`src/rtl/puf_pkg.sv`:
```
// Shared types and constants for the ring-oscillator PUF challenge/response sequencer.
package puf_pkg;

  localparam int unsigned CHAL_W = 5;
  localparam int unsigned NUM_RO = 32;

  typedef enum logic [2:0] {
    IDLE,
    CLEAR,
    RUN,
    SETTLE,
    COMPARE,
    VALID
  } state_t;

  function automatic int unsigned max3(input int unsigned a, input int unsigned b,
                                       input int unsigned c);
    int unsigned m;
    m = (a > b) ? a : b;
    return (m > c) ? m : c;
  endfunction

endpackage

```
`src/rtl/puf_window_timer.sv`:
```
// Loadable down-counter timing the CLEAR, RUN and SETTLE phases; done flags the final cycle.
module puf_window_timer #(
  parameter int unsigned W = 11
) (
  input  logic         clk,
  input  logic         rst_n,
  input  logic         i_load,
  input  logic [W-1:0] i_len,
  output logic         o_done
);

  logic [W-1:0] r_cnt;

  // Parks at zero once a phase has expired so done cannot re-fire.
  always_ff @(posedge clk or negedge rst_n) begin
    if (!rst_n) begin
      r_cnt <= '0;
    end else if (i_load) begin
      r_cnt <= i_len;
    end else if (r_cnt != '0) begin
      r_cnt <= r_cnt - 1'b1;
    end
  end

  assign o_done = (r_cnt == W'(1));

endmodule

```
`src/rtl/puf_challenge_sequencer.sv`:
```
// Challenge/response sequencer: one clear/window/settle/compare measurement per response bit.
module puf_challenge_sequencer
  import puf_pkg::*;
#(
  parameter int unsigned RESP_BITS     = 8,
  parameter int unsigned CNT_W         = 32,
  parameter int unsigned CLEAR_CYCLES  = 2,
  parameter int unsigned WINDOW_CYCLES = 1024,
  parameter int unsigned SETTLE_CYCLES = 4
) (
  input  logic                 clk,
  input  logic                 rst_n,
  input  logic                 start,
  input  logic [CHAL_W-1:0]    challenge,
  output logic                 busy,
  output logic                 ro_en,
  output logic                 cnt_clr,
  output logic [CHAL_W-1:0]    sel_a,
  output logic [CHAL_W-1:0]    sel_b,
  input  logic [CNT_W-1:0]     count_a,
  input  logic [CNT_W-1:0]     count_b,
  output logic [RESP_BITS-1:0] resp_data,
  output logic                 resp_valid,
  input  logic                 resp_ready,
  output logic                 resp_tie
);

  localparam int unsigned MAX_LEN = max3(CLEAR_CYCLES, WINDOW_CYCLES, SETTLE_CYCLES);
  localparam int unsigned TW      = $clog2(MAX_LEN + 1);
  localparam int unsigned KW      = (RESP_BITS > 1) ? $clog2(RESP_BITS) : 1;

  localparam logic [TW-1:0] LEN_CLR = TW'(CLEAR_CYCLES);
  localparam logic [TW-1:0] LEN_WIN = TW'(WINDOW_CYCLES);
  localparam logic [TW-1:0] LEN_SET = TW'(SETTLE_CYCLES);

  state_t                 r_state;
  state_t                 w_next;
  logic                   w_load;
  logic [TW-1:0]          w_len;
  logic                   w_done;
  logic                   w_last;
  logic [KW-1:0]          r_k;
  logic [CHAL_W-1:0]      r_base;
  logic [CHAL_W-1:0]      r_sel;
  logic [RESP_BITS-1:0]   r_resp;
  logic                   r_tie;

  puf_window_timer #(.W(TW)) u_timer (
    .clk    (clk),
    .rst_n  (rst_n),
    .i_load (w_load),
    .i_len  (w_len),
    .o_done (w_done)
  );

  assign w_last = (r_k == KW'(RESP_BITS - 1));

  always_ff @(posedge clk or negedge rst_n) begin
    if (!rst_n) begin
      r_state <= IDLE;
    end else begin
      r_state <= w_next;
    end
  end

  // Outputs decode the state directly so an async reset drops ro_en/cnt_clr at once.
  always_comb begin
    w_next     = r_state;
    w_load     = 1'b0;
    w_len      = '0;
    busy       = 1'b1;
    ro_en      = 1'b0;
    cnt_clr    = 1'b0;
    resp_valid = 1'b0;
    case (r_state)
      IDLE: begin
        busy = 1'b0;
        if (start) begin
          w_next = CLEAR;
          w_load = 1'b1;
          w_len  = LEN_CLR;
        end
      end
      CLEAR: begin
        cnt_clr = 1'b1;
        if (w_done) begin
          w_next = RUN;
          w_load = 1'b1;
          w_len  = LEN_WIN;
        end
      end
      RUN: begin
        ro_en = 1'b1;
        if (w_done) begin
          w_next = SETTLE;
          w_load = 1'b1;
          w_len  = LEN_SET;
        end
      end
      SETTLE: begin
        if (w_done) begin
          w_next = COMPARE;
        end
      end
      COMPARE: begin
        if (w_last) begin
          w_next = VALID;
        end else begin
          w_next = CLEAR;
          w_load = 1'b1;
          w_len  = LEN_CLR;
        end
      end
      VALID: begin
        resp_valid = 1'b1;
        if (resp_ready) begin
          w_next = IDLE;
        end
      end
      default: begin
        w_next = IDLE;
      end
    endcase
  end

  always_ff @(posedge clk or negedge rst_n) begin
    if (!rst_n) begin
      r_k    <= '0;
      r_base <= '0;
      r_sel  <= '0;
      r_resp <= '0;
      r_tie  <= 1'b0;
    end else if (r_state == IDLE && start) begin
      r_k    <= '0;
      r_base <= challenge;
      r_sel  <= challenge;
      r_resp <= '0;
      r_tie  <= 1'b0;
    end else if (r_state == COMPARE) begin
      r_resp[r_k] <= (count_a > count_b);
      r_tie       <= r_tie | (count_a == count_b);
      if (!w_last) begin
        r_k   <= r_k + 1'b1;
        r_sel <= r_base + CHAL_W'(r_k) + CHAL_W'(1);
      end
    end
  end

  assign sel_a     = r_sel;
  assign sel_b     = r_sel;
  assign resp_data = r_resp;
  assign resp_tie  = r_tie;

endmodule

```
`config.mk`:
```
export PLATFORM = asap7
export DESIGN_NAME = puf_challenge_sequencer
export DESIGN_NICKNAME = d
export VERILOG_FILES = /design/src/rtl/puf_pkg.sv /design/src/rtl/puf_window_timer.sv /design/src/rtl/puf_challenge_sequencer.sv
export SDC_FILE = /design/constraint.sdc
export NUM_CORES = 1
export LEC_CHECK = 0
export BUFFER_PORTS_ARGS = -buffer_cell BUFx2_ASAP7_75t_R
export CAP_MARGIN = 25
export CELL_PAD_IN_SITES_DETAIL_PLACEMENT = 1
export CELL_PAD_IN_SITES_GLOBAL_PLACEMENT = 2
export CORE_AREA = 1.5 1.5 9.9 16.2
export CORNER = BC
export DETAILED_ROUTE_END_ITERATION = 10
export DIE_AREA = 0 0 11.4 17.7
export PLACE_DENSITY = 0.87
export SLEW_MARGIN = 20
export SYNTH_ARGS = -nofsm -noshare
export SYNTH_HDL_FRONTEND = slang
export SYNTH_SLANG_ARGS = --single-unit
```
`constraint.sdc`:
```
# times in ps, capacitances in fF
create_clock -name clk -period 530 [get_ports clk]
set_input_delay 53 -clock clk [delete_from_list [all_inputs] [get_ports clk]]
set_output_delay 53 -clock clk [all_outputs]
set_load 1 [all_outputs]
```
==> impl_metrics.env, run 1 <==
export IMPL_vias_per_cell=5.91
export IMPL_cts_setup_buffers=0
export IMPL_grt_pass1_vias=3555
export IMPL_clkLatencyLatePin_ps=42
export IMPL_diodes=0
export IMPL_setup_violations=0
export IMPL_cp_end_kind="flip-flop"
export IMPL_rsz0062_at_grt="false"
export IMPL_postCtsHoldBufs=0
export IMPL_required_ps=570
export IMPL_grt_usage_pct=6.28
export IMPL_synthCells=333
export IMPL_fin_nets=533
export IMPL_cts_clk_slew_worst_paths_ps=18
export IMPL_yosysSeqAreaShare_pct=32.1
export IMPL_r2r_start="u_timer.r_cnt[1]"
export IMPL_ys_seq_elements=36
export IMPL_drtIter0Drc=45
export IMPL_fmax_mhz=4110
export IMPL_seqCellArea_um2=13.6
export IMPL_maxSlewHeadroom_pct=62.1
export IMPL_worstRegToRegCells=6
export IMPL_endpoint="u_timer.r_cnt[8]"
export IMPL_fin_area_um2=54.0
export IMPL_dp_cells=559
export IMPL_cts_root_buf="BUFx4"
export IMPL_finalSetupTns_ps=0
export IMPL_wl_per_cell_um=1.79
export IMPL_io_buffers=95
export IMPL_worstSetupPathType="reg -> reg"
export IMPL_critPathMaxFanout=11
export IMPL_r2r_end="u_timer.r_cnt[8]"
export IMPL_drv_cap=0
export IMPL_max_vdd_ir_drop_mv=1.55
export IMPL_drc=0
export IMPL_drv_slew=0
export IMPL_numCtsBuffers=5
export IMPL_avgSynthCellArea_um2=0.127
export IMPL_syn_area_um2=42.5
export IMPL_rrSetupSlack_ps=287
export IMPL_cp_arrival_ps=283
export IMPL_ant_nets=0
export IMPL_layout_setup_ws_ps=287
export IMPL_cts_tree="built"
export IMPL_place_ws_ps=269
export IMPL_cts_buffer_depth=2
export IMPL_multi_input_area_um2=24.9
export IMPL_final_min_clock_period_ps=243
export IMPL_cp_startpoint="u_timer.r_cnt[1]"
export IMPL_p_leak_nw=27.9
export IMPL_hold_viol_final=0
export IMPL_dpl_cell_area_um2=53.0
export IMPL_die_width_um=11.4
export IMPL_totalPowerFinal_mw=0.508
export IMPL_cts_resized=0
export IMPL_drt_total_wl_um=1020
export IMPL_die_area_um2=202
export IMPL_yosys_warnings=1
export IMPL_final_cells=567
export IMPL_rows=54
export IMPL_grt_ovfl_total=0
export IMPL_vias=3353
export IMPL_outcome="finished, final reports clean"
export IMPL_cts_max_level=2
export IMPL_min_path_type="in -> reg"
export IMPL_dp_hpwl_um=867
export IMPL_start_util_pct=34.8
export IMPL_ys_types=33
export IMPL_area_delta_synth_final_pct=27.1
export IMPL_finalWeightedCongestion=0.514
export IMPL_cts_sinks=36
export IMPL_layout_worst_path_cycle_share_pct=45.9
export IMPL_grt_max_degree=37
export IMPL_grt_first_pass_wirelength_um=1670
export IMPL_worst_slew_pin_transition_ps=121
export IMPL_clock_skew_ps=3.06
export IMPL_core_um2=122
export IMPL_layout_filler_cells=835
export IMPL_dr_pass1_iters=4
export IMPL_hold_ws_ps=22.4
export IMPL_pin_count=96
export IMPL_die_height_um=17.7
export IMPL_power_density_nw_per_um2=9420
export IMPL_drive_gt1_share_pct=41.6
export IMPL_final_util_pct=44.2
export IMPL_start_kind="flip-flop"
cells in the mapped netlist (all sizes together):
| master | instances | area share [%] |
|---|---|---|
| AO31 | 3 | 1.6 |
| OR5 | 1 | 0.27 |
| OR3 | 12 | 2.5 |
| OA211 | 14 | 3.8 |
| INV | 66 | 6.8 |
| AO221 | 4 | 1.4 |
| AOI21 | 4 | 1.1 |
| AOI221 | 1 | 0.48 |
| AO22 | 7 | 2.2 |
| AND2 | 19 | 3.9 |
| BUF | 12 | 2.4 |
| DFFASRHQN | 36 | 32 |
| OA21 | 10 | 2.4 |
| MAJ | 5 | 1.5 |
| OR2 | 8 | 1.6 |
| NOR2 | 16 | 3.3 |
| AOI211 | 1 | 0.41 |
| AOI22 | 6 | 2.1 |
| AO21 | 22 | 4.5 |
| FA | 2 | 0.96 |
| AND3 | 17 | 3.5 |
| TIEHI | 1 | 0.10 |
| OR4 | 2 | 0.48 |
| XNOR2 | 27 | 10 |
| OA22 | 1 | 0.34 |
| AND4 | 5 | 1.2 |
| AND5 | 2 | 1.4 |
| NAND2 | 13 | 2.7 |
| NAND3 | 2 | 0.76 |
| AO32 | 13 | 3.6 |
| OAI21 | 1 | 0.27 |
sequential cells by signal, summed over array words and instances (netlist names):
| name | flops |
|---|---|
| r_k | 3 |
| resp_tie | 1 |
| r_state | 3 |
| resp_data | 8 |
| u_timer.r_cnt | 11 |
| sel_a | 5 |
| r_base | 5 |
layer usage:
| metal | wire, um | global-route usage, % | up-vias |
|---|---|---|---|
| M1 | - | - | 1343 |
| M2 | 320 | 10.1 | 1807 |
| M3 | 543 | 14.3 | 162 |
| M4 | 101 | 3.22 | 41 |
| M5 | 50 | 2.80 | 0 |
| M6 | 0 | 0 | 0 |
| M7 | 0 | 0 | - |
worst max-delay path, stage by stage (launching register included):
cell	delay [ps]
DFFASRHQNx1	57
AND4x1	34
AND4x1	30
AND5x2	35
OA21x2	19
NOR2x1	24
OA211x2	38
kinds of logic after synthesis:
kind of cell / count (synthesis) / share of synthesized area (%)
xor+xnor: 27 / 10.2
simple gates: 97 / 21.6
fa+ha+maj: 7 / 2.51
compound gates: 87 / 24.2
buf+inv: 78 / 9.20
other cells: 1 / 0.103
flops: 36 / 32.1
where the power goes:
part	total, mW	switching (mW)	internal, mW
clock	0.0769	0.0365	0.0405
combinational	0.270	0.121	0.149
sequential	0.161	0.0356	0.126
total	0.508	0.193	0.315
worst min path at each step:
stage	cells after the start	from	to
after detailed placement	1	sel_a[4]	sel_a[4]
after floorplan	0	rst_n	r_base[0]
final	2	challenge[3]	r_base[3]
after global placement	1	sel_a[4]	sel_a[4]
after global routing	2	challenge[3]	sel_a[3]
after CTS	2	challenge[0]	r_base[0]
cells in the final DEF, fill, tap and decap left out, types with 2 or more instances in the layout:
master       instances
XNOR2x2             26
AO21x1              22
NAND2x1             13
FAx1                 2
AO22x1               7
AND5x2               2
BUFx8                2
OA21x2              10
OR4x1                2
AO31x2               3
AOI21x1              4
MAJx2                5
BUFx2               95
BUFx4                5
AOI22x1              6
OR3x1               12
DFFASRHQNx1         36
AO221x1              4
OR2x2                8
AND4x1               5
OA211x2             14
AND2x2              19
AO32x1              13
NAND3x1              2
INVx1               66
NOR2x1              16
AND3x1              17
TIEHIx1             36
final cells by class:
type / count / share of cell area [%]
clock buffer: 7 / 1.59
clock inverter: 1 / 0.135
inverter: 66 / 5.35
multi-input combinational: 218 / 46.1
sequential: 36 / 25.3
tap: 108 / 5.83
tie: 36 / 2.92
timing repair buffer: 95 / 12.8
(Power assumes the default switching activity.)
==> inputs of run 2 (changes only) <==
--- a/config.mk
+++ b/config.mk
@@ -5,15 +5,16 @@
 export SDC_FILE = /design/constraint.sdc
 export NUM_CORES = 1
 export LEC_CHECK = 0
+export ABC_AREA = 1
 export BUFFER_PORTS_ARGS = -buffer_cell BUFx2_ASAP7_75t_R
 export CAP_MARGIN = 25
 export CELL_PAD_IN_SITES_DETAIL_PLACEMENT = 1
 export CELL_PAD_IN_SITES_GLOBAL_PLACEMENT = 2
-export CORE_AREA = 1.5 1.5 9.9 16.2
+export CORE_AREA = 1.5 1.5 10.6 17.5
 export CORNER = BC
 export DETAILED_ROUTE_END_ITERATION = 10
-export DIE_AREA = 0 0 11.4 17.7
-export PLACE_DENSITY = 0.87
+export DIE_AREA = 0 0 12.1 19
+export PLACE_DENSITY = 0.81
 export SLEW_MARGIN = 20
 export SYNTH_ARGS = -nofsm -noshare
 export SYNTH_HDL_FRONTEND = slang
==> constraint.sdc (replaced) <==
# times in ps, capacitances in fF
create_clock -name clk -period 230 [get_ports clk]
set_input_delay 23 -clock clk [delete_from_list [all_inputs] [get_ports clk]]
set_output_delay 23 -clock clk [all_outputs]
set_load 1 [all_outputs]
==> run 2 against run 1 <==
Compared with the run above:
- clock skew increased by 0.46 ps
- sequential power increased by 130%
- register-to-register slack got worse by 270 ps
- critical path depth increased by 1
- via count increased by 2.2%
- synthesized cell count increased by 15%
- sequential share of layout area decreased by 1.9 points
- sequential cell count unchanged
- clock power increased by 130%
- clock-buffer cell count decreased by 1
- cell count increased by 11%
- critical endpoint is now u_timer.r_cnt[5]
==> impl_metrics.env, run 2 <==
export IMPL_pin_count=96
export IMPL_start_kind="flip-flop"
export IMPL_power_density_nw_per_um2=23300
export IMPL_ys_types=36
export IMPL_synth_largest_area_cell="DFFASRHQNx1"
export IMPL_cts_resized=0
export IMPL_grt_first_pass_wirelength_um=1700
export IMPL_finalSetupTns_ps=0
export IMPL_dp_hpwl_um=908
export IMPL_clkLatencyLatePin_ps=44
export IMPL_p_leak_nw=31.5
export IMPL_yosysSeqAreaShare_pct=29.6
export IMPL_largest_reg_flops=11
export IMPL_layout_worst_path_cycle_share_pct=93.1
export IMPL_start_util_pct=32.4
export IMPL_fin_nets=590
export IMPL_dr_pass1_iters=3
export IMPL_diodes=0
export IMPL_outcome="finished, final reports clean"
export IMPL_final_min_clock_period_ps=214
export IMPL_setup_violations=0
export IMPL_cts_tree="built"
export IMPL_numCtsBuffers=5
export IMPL_min_path_type="in -> reg"
export IMPL_yosysMostFrequentCell="INVx1"
export IMPL_cts_clk_slew_worst_paths_ps=20
export IMPL_avgSynthCellArea_um2=0.120
export IMPL_hold_viol_final=0
export IMPL_cp_arrival_ps=243
export IMPL_worst_slew_pin_transition_ps=127
export IMPL_drc=0
export IMPL_synth_top_area_share_pct=29.6
export IMPL_synth_commonest_cells="81 x INVx1, 36 x DFFASRHQNx1, 36 x NOR2x1"
export IMPL_rsz0062_at_grt="false"
export IMPL_mostFrequentLayoutCells="97 x BUFx2, 81 x INVx1, 36 x NOR2x1, 36 x DFFASRHQNx1, 36 x TIEHIx1"
export IMPL_cts_buffer_depth=2
export IMPL_worstSetupPathType="reg -> reg"
export IMPL_cp_end_kind="flip-flop"
export IMPL_async_flop_share_pct=100
export IMPL_required_ps=258
export IMPL_cts_sinks=36
export IMPL_vias_per_cell=5.42
export IMPL_max_vdd_ir_drop_mv=5.88
export IMPL_die_width_um=12.1
export IMPL_clock_skew_ps=3.51
export IMPL_grt_usage_pct=5.58
export IMPL_final_util_pct=41.1
export IMPL_die_area_um2=230
export IMPL_grt_pass1_vias=3673
export IMPL_grt_ovfl_total=0
export IMPL_rows=58
export IMPL_wl_per_cell_um=1.64
export IMPL_io_buffers=95
export IMPL_synthTopCellsByArea="DFFASRHQNx1 30%, INVx1 7.7%, XOR2x2 7.0%"
export IMPL_grt_max_degree=37
export IMPL_critPathMaxFanout=6
export IMPL_die_height_um=19
export IMPL_drv_slew=0
export IMPL_drive_gt1_share_pct=35.3
export IMPL_cts_max_level=2
export IMPL_maxSlewHeadroom_pct=60.4
export IMPL_top_register="u_timer.r_cnt"
export IMPL_drtIter0Drc=61
export IMPL_vias=3427
export IMPL_finalWeightedCongestion=0.535
export IMPL_drv_cap=0
export IMPL_synthCells=382
export IMPL_drt_total_wl_um=1040
export IMPL_final_common_cell="BUFx2"
export IMPL_core_um2=142
export IMPL_syn_area_um2=46.0
export IMPL_ys_seq_elements=36
export IMPL_cts_root_buf="BUFx4"
export IMPL_synthFlopType="DFFASRHQNx1"
export IMPL_ant_nets=0
export IMPL_area_delta_synth_final_pct=26.9
export IMPL_fmax_mhz=4670
export IMPL_yosys_warnings=1
==> run 2: cell types whose count changed after synthesis, moves of 6 or more <==
cell / delta
OR2x2: -7
OAI21x1: +25
OR3x1: -12
AOI21x1: +13
XNOR2x2: -19
NAND2x1: +22
XOR2x2: +20
INVx1: +15
AND2x2: -10
OA211x2: -14
AO22x1: -6
NOR2x1: +20
AND3x1: +7
AO32x1: -13
==> run 2: through the flow <==
stage          power, mW  worst slack (ps)  cell area (um^2)  std cells  hold WS, ps
2_1_floorplan       1.05              24.7              47.6        417         6.10
3_3_place_gp        1.18              27.1              57.4        622         40.3
3_5_place_dp        1.20              19.4              57.4        622         40.8
4_1_cts             1.37              16.6              58.4        632         1.06
5_1_grt             1.42              9.43              58.4        632         1.61
6_report            1.36              15.8              58.4        632         1.13
==> run 2: cell type report <==
class | count | area, um^2
repair buffers | 102 | 7.51
clock buffers | 6 | 0.744
inverters | 87 | 3.97
multi-input cells | 247 | 27.4
well taps | 116 | 3.38
fillers | 964 | 83.7
clock inverters | 2 | 0.160
tie cells | 36 | 1.57
flip-flops and latches | 36 | 13.6
==> run 2: logic make-up (layout without fill, tap and decap cells) <==
| group | Yosys count | in the layout | synth area share [%] |
|---|---|---|---|
| simple gates | 124 | 124 | 25.8 |
| buf+inv | 98 | 197 | 10.7 |
| compound gates | 82 | 82 | 19.9 |
| flops | 36 | 36 | 29.6 |
| xor+xnor | 29 | 29 | 10.2 |
| fa+ha+maj | 12 | 12 | 3.74 |
| other cells | 1 | 36 | 0.0950 |
==> run 2: path summary, 6_finish.rpt <==
check | startpoint | slack, ps | cells past startpoint | endpoint
worst min-delay path | challenge[0] | 1 | 4 | r_base[0]
worst max register to register | r_state[0] | 16 | 7 | u_timer.r_cnt[5]
max in group asynchronous | rst_n | 193 | 2 | resp_data[4]
min in group asynchronous | rst_n | 7 | 2 | u_timer.r_cnt[8]
worst max-delay path | r_state[0] | 16 | 7 | u_timer.r_cnt[5]
worst min register to register | r_base[4] | 41 | 1 | r_base[4]
==> run 2: power by group <==
group,internal [mW],total [mW],switching [mW]
logic,0.391,0.805,0.414
clock network,0.0863,0.177,0.0904
registers,0.302,0.376,0.0747
total,0.779,1.36,0.579
==> run 2: critical path, stage by stage, from the launching register on <==
cell and delay (ps):
DFFASRHQNx1 55, INVx2 16, OR3x2 34, AO21x1 22
AND2x4 17, OAI21x1 17, NOR2x2 21, AOI211x1 14
==> run 2: timing repair <==
item,in CTS,in global routing
endpoints found under the hold margin,3,0
hold buffers,2,0
setup buffers,0,0
==> run 2: metal layers <==
metal / GRT usage (%) / vias up / wire, um
M4: 2.65 / 47 / 99
M2: 9.25 / 1813 / 328
M1: - / 1413 / -
M5: 2.78 / 0 / 63
M3: 12.4 / 154 / 546
M6: 0 / 0 / 0
M7: 0 / - / 0
==> inputs of run 3 (changes only) <==
--- a/config.mk
+++ b/config.mk
@@ -6,7 +6,7 @@
 export NUM_CORES = 1
 export LEC_CHECK = 0
 export ABC_AREA = 1
-export BUFFER_PORTS_ARGS = -buffer_cell BUFx2_ASAP7_75t_R
+export BUFFER_PORTS_ARGS = -buffer_cell BUFx3_ASAP7_75t_R
 export CAP_MARGIN = 25
 export CELL_PAD_IN_SITES_DETAIL_PLACEMENT = 1
 export CELL_PAD_IN_SITES_GLOBAL_PLACEMENT = 2
==> run 3 against run 2 <==
Compared with the run above:
- clock power is essentially flat
- cell count grew 0.16%
- core utilization grew 1.0 points
- wire length is essentially flat
- register-to-register slack gained 4 ps
- final area grew 2.5%
- sequential power is essentially flat
- critical path depth is the same
==> impl_metrics.env, run 3 (synthesis results as in run 2) <==
export IMPL_max_vdd_ir_drop_mv=5.15
export IMPL_top_register="u_timer.r_cnt"
export IMPL_required_ps=259
export IMPL_m4_usage_pct=2.87
export IMPL_cts_buffer_depth=2
export IMPL_clkLatencyLatePin_ps=43
export IMPL_diodes=0
export IMPL_drv_cap=0
export IMPL_grt_first_pass_wirelength_um=1700
export IMPL_totalPowerFinal_mw=1.38
export IMPL_rrSetupSlack_ps=20
export IMPL_cts_root_buf="BUFx4"
export IMPL_cp_arrival_ps=239
export IMPL_die_height_um=19
export IMPL_cp_num_buf_inv=1
export IMPL_dr_pass1_iters=4
export IMPL_finalWeightedCongestion=0.524
export IMPL_hold_viol_final=0
export IMPL_numCtsBuffers=5
export IMPL_largest_reg_flops=11
export IMPL_grt_busiest_layer="M3"
export IMPL_finalSetupTns_ps=0
export IMPL_grt_max_degree=37
export IMPL_final_min_clock_period_ps=210
export IMPL_timing_critical_path_cells="INVx3 > OR3x2 > AO21x1 > AND2x4 > OAI21x1 > NOR2x2 > AOI211x1"
export IMPL_dp_cells=622
export IMPL_endpoint="u_timer.r_cnt[5]"
export IMPL_cts_clk_slew_worst_paths_ps=18
export IMPL_area_delta_synth_final_pct=30.1
export IMPL_p_leak_nw=33.8
export IMPL_cp_num_cells=7
export IMPL_drt_total_wl_um=1040
export IMPL_drive_gt1_share_pct=35.4
export IMPL_mostFrequentLayoutCells="100 x BUFx3, 81 x INVx1, 36 x NOR2x1, 36 x DFFASRHQNx1, 36 x TIEHIx1"
export IMPL_setup_violations=0
export IMPL_worstSetupPathType="reg -> reg"
export IMPL_final_util_pct=42.1
export IMPL_cpLargestDelayFamily="simple AND/OR/NAND/NOR gates"
export IMPL_rsz0062_at_grt="false"
export IMPL_gr_usage_m2_pct=9.28
export IMPL_vias_per_cell=5.39
export IMPL_pin_count=96
export IMPL_io_buffers=95
export IMPL_cts_sinks=36
export IMPL_worst_slew_pin_transition_ps=94.7
export IMPL_min_path_type="in -> reg"
export IMPL_layout_worst_path_cycle_share_pct=91.5
export IMPL_clock_skew_ps=2.61
export IMPL_wl_per_cell_um=1.64
export IMPL_die_width_um=12.1
export IMPL_fmax_mhz=4750
export IMPL_power_density_nw_per_um2=23100
export IMPL_r2r_start="r_state[1]"
export IMPL_dp_hpwl_um=915
export IMPL_cts_setup_buffers=0
export IMPL_final_cells=633
export IMPL_grt_use_m3_pct=12.5
export IMPL_worstRegToRegCells=7
export IMPL_cp_end_kind="flip-flop"
export IMPL_drv_slew=0
export IMPL_drc=0
export IMPL_drtIter0Drc=68
export IMPL_slowest_delay_ps=56
export IMPL_grt_pass1_vias=3646
export IMPL_grt_ovfl_total=0
export IMPL_start_util_pct=32.4
export IMPL_rows=58
export IMPL_crit_slowest_cell="DFFASRHQNx1"
export IMPL_cts_max_level=2
export IMPL_r2r_end="u_timer.r_cnt[5]"
export IMPL_die_area_um2=230
export IMPL_core_um2=142
export IMPL_min_path_cells=4
export IMPL_cts_tree="built"
export IMPL_vias=3414
export IMPL_grt_usage_pct=5.62
export IMPL_cp_startpoint="r_state[1]"
export IMPL_fin_nets=591
export IMPL_outcome="finished, final reports clean"
export IMPL_final_common_cell="BUFx3"
export IMPL_critPathMaxFanout=7
export IMPL_start_kind="flip-flop"
export IMPL_ant_nets=0
export IMPL_maxSlewHeadroom_pct=70.4
## run 3: cell count changes in the layout (fill, tap and decap cells not counted)
cell,previous run,this run
BUFx2,97,3
BUFx3,5,100
## run 3: cell type report
type | instances | area (um^2)
inverter | 87 | 3.97
sequential | 36 | 13.6
tap | 116 | 3.38
fill | 969 | 82.2
tie | 36 | 1.57
multi-input combinational | 247 | 27.4
timing repair buffer | 103 | 8.97
clock inverter | 2 | 0.160
clock buffer | 6 | 0.744
## run 3: where the power goes
part	internal (mW)	total, mW	switching [mW]
registers	0.302	0.375	0.0734
clock network	0.0862	0.174	0.0881
logic	0.418	0.835	0.417
total	0.806	1.38	0.579
## run 3: per-stage QoR
step	instance area [um^2]	worst slack, ps	hold slack, ps
finish	59.9	19.7	1.09
global route	59.9	10.8	0.536
CTS	59.8	19.9	0.403
detailed placement	58.7	21.4	35.7
global placement	58.7	27.7	34.7
floorplan	47.6	24.7	6.10
## run 3: repair_timing
item / 4_1_cts / 5_1_grt
gates resized for setup: 0 / 0
hold buffers: 2 / 1
hold endpoints to repair: 37 / 6
## run 3: worst min-delay path by stage
stage	start	end	slack [ps]
final	challenge[3]	r_base[3]	1
after global placement	rst_n	u_timer.r_cnt[9]	35
after detailed placement	rst_n	u_timer.r_cnt[10]	36
after CTS	rst_n	u_timer.r_cnt[10]	0.4
after global routing	challenge[3]	r_base[3]	0.5
after floorplan	rst_n	r_base[0]	6
## run 3: worst reg2reg max path, stage delays in order, from the launching register on
cell	delay [ps]
DFFASRHQNx1	56
INVx3	15
OR3x2	33
AO21x1	22
AND2x4	17
OAI21x1	17
NOR2x2	23
AOI211x1	14
## run 3: routing by layer
layer  routed length, um  up-vias
M1                     -     1415
M2                   320     1796
M3                   554      163
M4                   102       40
M5                    59        0
M6                     0        0
M7                     0        -
